==> src/rtl/pe_req_collector_if.sv <==
// Request/grant bundle between the request collector, its stimulus source and priority_enc.
// The master side drives raw requests and encoder feedback; the slave side is the collector.
interface pe_req_collector_if;
  logic [3:0] req_in;
  logic [1:0] Y;
  logic       valid;
  logic       ack;
  logic [3:0] D;
  logic [3:0] pending;
  logic [3:0] overflow;
  logic       boost;

  modport master (
    output req_in, Y, valid, ack,
    input  D, pending, overflow, boost
  );

  modport slave (
    input  req_in, Y, valid, ack,
    output D, pending, overflow, boost
  );
endinterface

==> src/rtl/pe_req_collector.sv <==
// Edge-detecting sticky request collector feeding priority_enc, with per-line age counters.
// Define PE_AGE_BOOST_EN to let a starved (age-saturated) line override D as a one-hot grant.
module pe_req_collector #(
  parameter int AGE_MAX = 15,
  parameter int AGE_W   = $clog2(AGE_MAX + 1)
) (
  input  logic              clk,
  input  logic              rst,
  pe_req_collector_if.slave bus
);

  typedef enum logic {NORMAL, BOOST} mode_t;

  localparam logic [AGE_W-1:0] AGE_SAT = AGE_W'(AGE_MAX);

  logic [3:0]       r_req_prev;
  logic [3:0]       r_pending;
  logic [3:0]       r_overflow;
  logic [3:0]       r_D;
  mode_t            r_mode;
  logic [AGE_W-1:0] r_age [4];

  logic [3:0]       w_rise;
  logic [3:0]       w_clr;
  logic [3:0]       w_pend_nxt;
  logic [3:0]       w_D_nxt;
  logic [1:0]       w_gidx;
  mode_t            w_mode_nxt;
  logic [AGE_W-1:0] w_age_nxt [4];

  // Encoder index 00 names bit 3, so the granted line is the bitwise inverse of Y.
  assign w_gidx = ~bus.Y;

  always_comb begin
    w_rise = bus.req_in & ~r_req_prev;
    w_clr  = '0;
    if (bus.ack && bus.valid)
      w_clr[w_gidx] = r_pending[w_gidx];
    w_pend_nxt = w_rise | (r_pending & ~w_clr);

    for (int i = 0; i < 4; i++) begin
      if (!w_pend_nxt[i] || w_clr[i])
        w_age_nxt[i] = '0;
      else if (r_age[i] == AGE_SAT)
        w_age_nxt[i] = r_age[i];
      else
        w_age_nxt[i] = r_age[i] + AGE_W'(1);
    end

    w_D_nxt    = w_pend_nxt;
    w_mode_nxt = NORMAL;
`ifdef PE_AGE_BOOST_EN
    // Scan high to low so the lowest-index saturated line ends up owning D.
    for (int i = 3; i >= 0; i--) begin
      if (w_pend_nxt[i] && (w_age_nxt[i] == AGE_SAT)) begin
        w_D_nxt    = 4'b0001 << i;
        w_mode_nxt = BOOST;
      end
    end
`endif
  end

  always_ff @(posedge clk) begin
    if (rst) begin
      r_req_prev <= bus.req_in;
      r_pending  <= '0;
      r_overflow <= '0;
      r_D        <= '0;
      r_mode     <= NORMAL;
      for (int i = 0; i < 4; i++)
        r_age[i] <= '0;
    end else begin
      r_req_prev <= bus.req_in;
      r_pending  <= w_pend_nxt;
      r_overflow <= r_overflow | (w_rise & r_pending & ~w_clr);
      r_D        <= w_D_nxt;
      r_mode     <= w_mode_nxt;
      for (int i = 0; i < 4; i++)
        r_age[i] <= w_age_nxt[i];
    end
  end

  assign bus.D        = r_D;
  assign bus.pending  = r_pending;
  assign bus.overflow = r_overflow;
  assign bus.boost    = (r_mode == BOOST);

endmodule

==> src/flat_wrapper.sv <==
// flat-port wrapper written by rule: the top's interface ports become plain ports
module pe_req_collector_flat 
#(
  parameter int AGE_MAX = 15,
  parameter int AGE_W   = $clog2(AGE_MAX + 1)
)
  (clk, rst, bus_req_in, bus_Y, bus_valid, bus_ack, bus_D, bus_pending, bus_overflow, bus_boost);
  pe_req_collector_if bus_i ();
  input  logic clk;
  input  logic rst;
  input wire logic [$bits(bus_i.req_in)-1:0] bus_req_in;
  input wire logic [$bits(bus_i.Y)-1:0] bus_Y;
  input wire logic [$bits(bus_i.valid)-1:0] bus_valid;
  input wire logic [$bits(bus_i.ack)-1:0] bus_ack;
  output wire logic [$bits(bus_i.D)-1:0] bus_D;
  output wire logic [$bits(bus_i.pending)-1:0] bus_pending;
  output wire logic [$bits(bus_i.overflow)-1:0] bus_overflow;
  output wire logic [$bits(bus_i.boost)-1:0] bus_boost;
  assign bus_i.req_in = bus_req_in;
  assign bus_i.Y = bus_Y;
  assign bus_i.valid = bus_valid;
  assign bus_i.ack = bus_ack;
  assign bus_D = bus_i.D;
  assign bus_pending = bus_i.pending;
  assign bus_overflow = bus_i.overflow;
  assign bus_boost = bus_i.boost;
  pe_req_collector #(.AGE_MAX(AGE_MAX), .AGE_W(AGE_W)) u_core (.clk(clk), .rst(rst), .bus(bus_i));
endmodule
==> config.mk <==
export PLATFORM = ihp-sg13g2
export DESIGN_NAME = pe_req_collector_flat
export DESIGN_NICKNAME = d
export VERILOG_FILES = /design/src/rtl/pe_req_collector_if.sv /design/src/rtl/pe_req_collector.sv /design/src/flat_wrapper.sv
export SDC_FILE = /design/constraint.sdc
export NUM_CORES = 1
export LEC_CHECK = 0
export ABC_CLOCK_PERIOD_IN_PS = 1000
export BUFFER_PORTS_ARGS = -buffer_cell sg13g2_buf_2
export CAP_MARGIN = 20
export CORE_AREA = 18 18 81 84
export DETAILED_ROUTE_END_ITERATION = 7
export DIE_AREA = 0 0 99 102
export GPL_TIMING_DRIVEN = 0
export PLACE_DENSITY_LB_ADDON = 0.08
export SETUP_SLACK_MARGIN = 0.02
export SYNTH_ARGS = -nofsm -noshare
export SYNTH_HDL_FRONTEND = slang
export SYNTH_SLANG_ARGS = --single-unit
export TNS_END_PERCENT = 20
==> constraint.sdc <==
create_clock -name clk -period 1 [get_ports clk]
set_input_delay 0.05 -clock clk [delete_from_list [all_inputs] [get_ports clk]]
set_output_delay 0.05 -clock clk [all_outputs]
set_load 0.03 [all_outputs]
==> out/metrics.yaml <==
status:
  outcome: "completed"
drt:
  wl_metal3_microns: 829
  viasPerCell: 4.19
  routed.top_layer: "Metal3"
  wl_metal4_microns: 0
  vias: 373
  avgRoutedWirePerCell_microns: 18.9
  wirelength_mm: 1.68
  drcViolationCount: 0
  metal2Wirelength_microns: 849
  drt-initial-drc-count: 26
  postRouteAntennaNets: 0
  drt-pass1-iter-count: 3
placed_design:
  place_area_sq_um: 1200
  port_buffers: 21
  hpwl_mm: 1.38
  globalplace.congestion: 0.454
worst_setup_path:
  cp_data_required_time_ns: 1.04
  cp-end-kind: "flop"
  crit_buf_inv: 0
  worstPathCellList: "nor2b_1 > o21ai_1 > o21ai_1"
  cpMostUsedCell: "o21ai_1"
  slowest_delay_ns: 0.20
  critical_path.slowest_cell: "dfrbpq_1"
  path_delay_family: "flip-flops"
  critPathLaunchType: "flop"
  path_class: "flop to flop"
  cp_max_fo: 3
  cp.arrival_ns: 0.65
cells_and_area:
  nets: 101
  layout_common_cells: "buf_2 (24), o21ai_1 (12), dfrbpq_1 (12), tiehi (12), nand2b_1 (9)"
  diodes: 0
  final_area_sq_um: 1290
  area_growth_pct: 40.2
  drive_gt1_frac: 0.281
  final_core_util: 0.322
  layout_commonest_cell: "buf_2"
power:
  p_int_uw: 785
  cellLeakagePower_uw: 0.175
  p_clk_frac: 0.162
  combPwrFrac: 0.129
  power.density_nw_per_um2: 738
  seqPwrFrac: 0.709
  vdd_drop_max_uv: 3450
  power.switching_uw: 166
  switching_share: 0.175
global_routing:
  grt_pass1_vias: 417
  grt_usage: 0.0252
  antenna_found_initial: 0
  grt_max_degree: 9
  grt_pass1_wl_mm: 2.59
  gr-total-overflow: 0
floorplanning:
  core_area_sq_um: 4010
  die-area_sq_um: 10100
  die_w_microns: 99
  pin_count: 23
  placementRows: 17
  start_util: 0.229
  fp.dieH_microns: 102
  tap-cell-count: 0
clock_tree:
  cts_tree: "done"
  cts_sinks: 12
  clock_latency_ns: 0.16
  cts_resized: 0
  cts_buffers: 3
  cts-root-buf: "buf_2"
  h-tree-depth: 1
  clkTransAtPathRegs_ns: 0.06
  clockBufferDepth: 2
timing:
  tightest_slew_ns: 0.167
  tns_ns: 0
  skew_ns: 0.000233
  drv_fanout: 0
  slew_viol_final: 0
  rsz0062_at_grt: "no"
  fin_crit_sh: 0.612
  fmax_mhz: 1630
  final_hold_viol_count: 0
  post-route-min-period_ns: 0.612
  relSlewSlack: 0.933
  finalSetupViolations: 0
synth:
  synth-seq-cells: 12
  yosysSeqAreaShare: 0.639
  synth_cell_types: 12
  syn_inst: 49
  syn_area_sq_um: 920
  avgSynthCellArea_sq_um: 18.8
  yosys_warnings: 1
hold_path:
  min_path_type: "input port to flop"
flow_run:
  cap_violations: 0
-- worst paths after layout --
path,from,endpoint,slack (ns),depth (start not counted)
min,rst,u_core.bus.D[1],0.11,3
max,u_core.bus.D[1],u_core.bus.overflow[1],0.39,3
min reg2reg,u_core.bus.overflow[2],u_core.bus.overflow[2],0.30,2
max reg2reg,u_core.bus.D[1],u_core.bus.overflow[1],0.39,3
-- per-layer routing --
metal | GRT usage | up-vias
Metal1 | - | 232
Metal2 | 0.0578 | 141
Metal3 | 0.0442 | 0
Metal4 | 0 | 0
Metal5 | 0 | -
-- worst reg2reg max path: cells and delay by family (launching register included) --
kind	cells	stage delay [ns]
flops	1	0.20
simple gates	1	0.10
compound gates	2	0.18
-- power by group through the flow --
stage	Clock [uW]	Combinational (uW)	Sequential, uW
global placement	0	114	687
global route	194	134	674
CTS	164	125	674
finish	154	123	675
detailed placement	0	115	687
floorplan	0	53.4	703
-- cell type report --
| cell class | instances | area [sq um] |
|---|---|---|
| Inverter | 1 | 5.44 |
| Buffer | 6 | 59.9 |
| Sequential cell | 12 | 588 |
| Tie cell | 13 | 94.3 |
| Fill cell | 272 | 2720 |
| Multi-Input combinational cell | 28 | 252 |
| Timing Repair Buffer | 26 | 263 |
| Clock buffer | 3 | 27.2 |
-- cells in the mapped netlist --
library cell / instances / area [sq um]
buf_8: 1 / 23.6
nand2b_1: 9 / 81.6
nand3_1: 1 / 9.07
nand2_1: 1 / 7.26
tiehi: 1 / 7.26
o21ai_1: 12 / 109
dfrbpq_1: 12 / 588
tielo: 1 / 7.26
inv_1: 1 / 5.44
or2_1: 1 / 9.07
buf_1: 5 / 36.3
nor2b_1: 4 / 36.3
-- logic make-up after synthesis --
| kind of cell | share of synthesized area |
|---|---|
| flip-flops | 0.639 |
| AND/OR/NAND/NOR | 0.156 |
| AO/OA/AOI/OAI | 0.118 |
| buffers and inverters | 0.0710 |
| other | 0.0158 |
-- per-stage QoR --
step                      hold WS, ns  total power [uW]  cells  setup slack [ns]
after floorplan                0.0822               756     60             0.357
after global placement          0.149               801     81             0.392
after detailed placement        0.150               802     82             0.242
after CTS                       0.106               963     89             0.367
after global routing            0.101              1000     89             0.299
final                           0.113               951     89             0.388
-- state kept, by name, summed over array words and instances (netlist names) --
register and flops:
u_core.r_req_prev 4, u_core.bus.overflow 4, u_core.bus.D 4
-- timing repair --
action | in CTS | in global routing
hold buffers | 4 | 0
endpoints found under the hold margin | 4 | 0
setup buffers | 0 | 0
setup endpoints to repair | 0 | 0
Power figures use the tool's default switching activity.
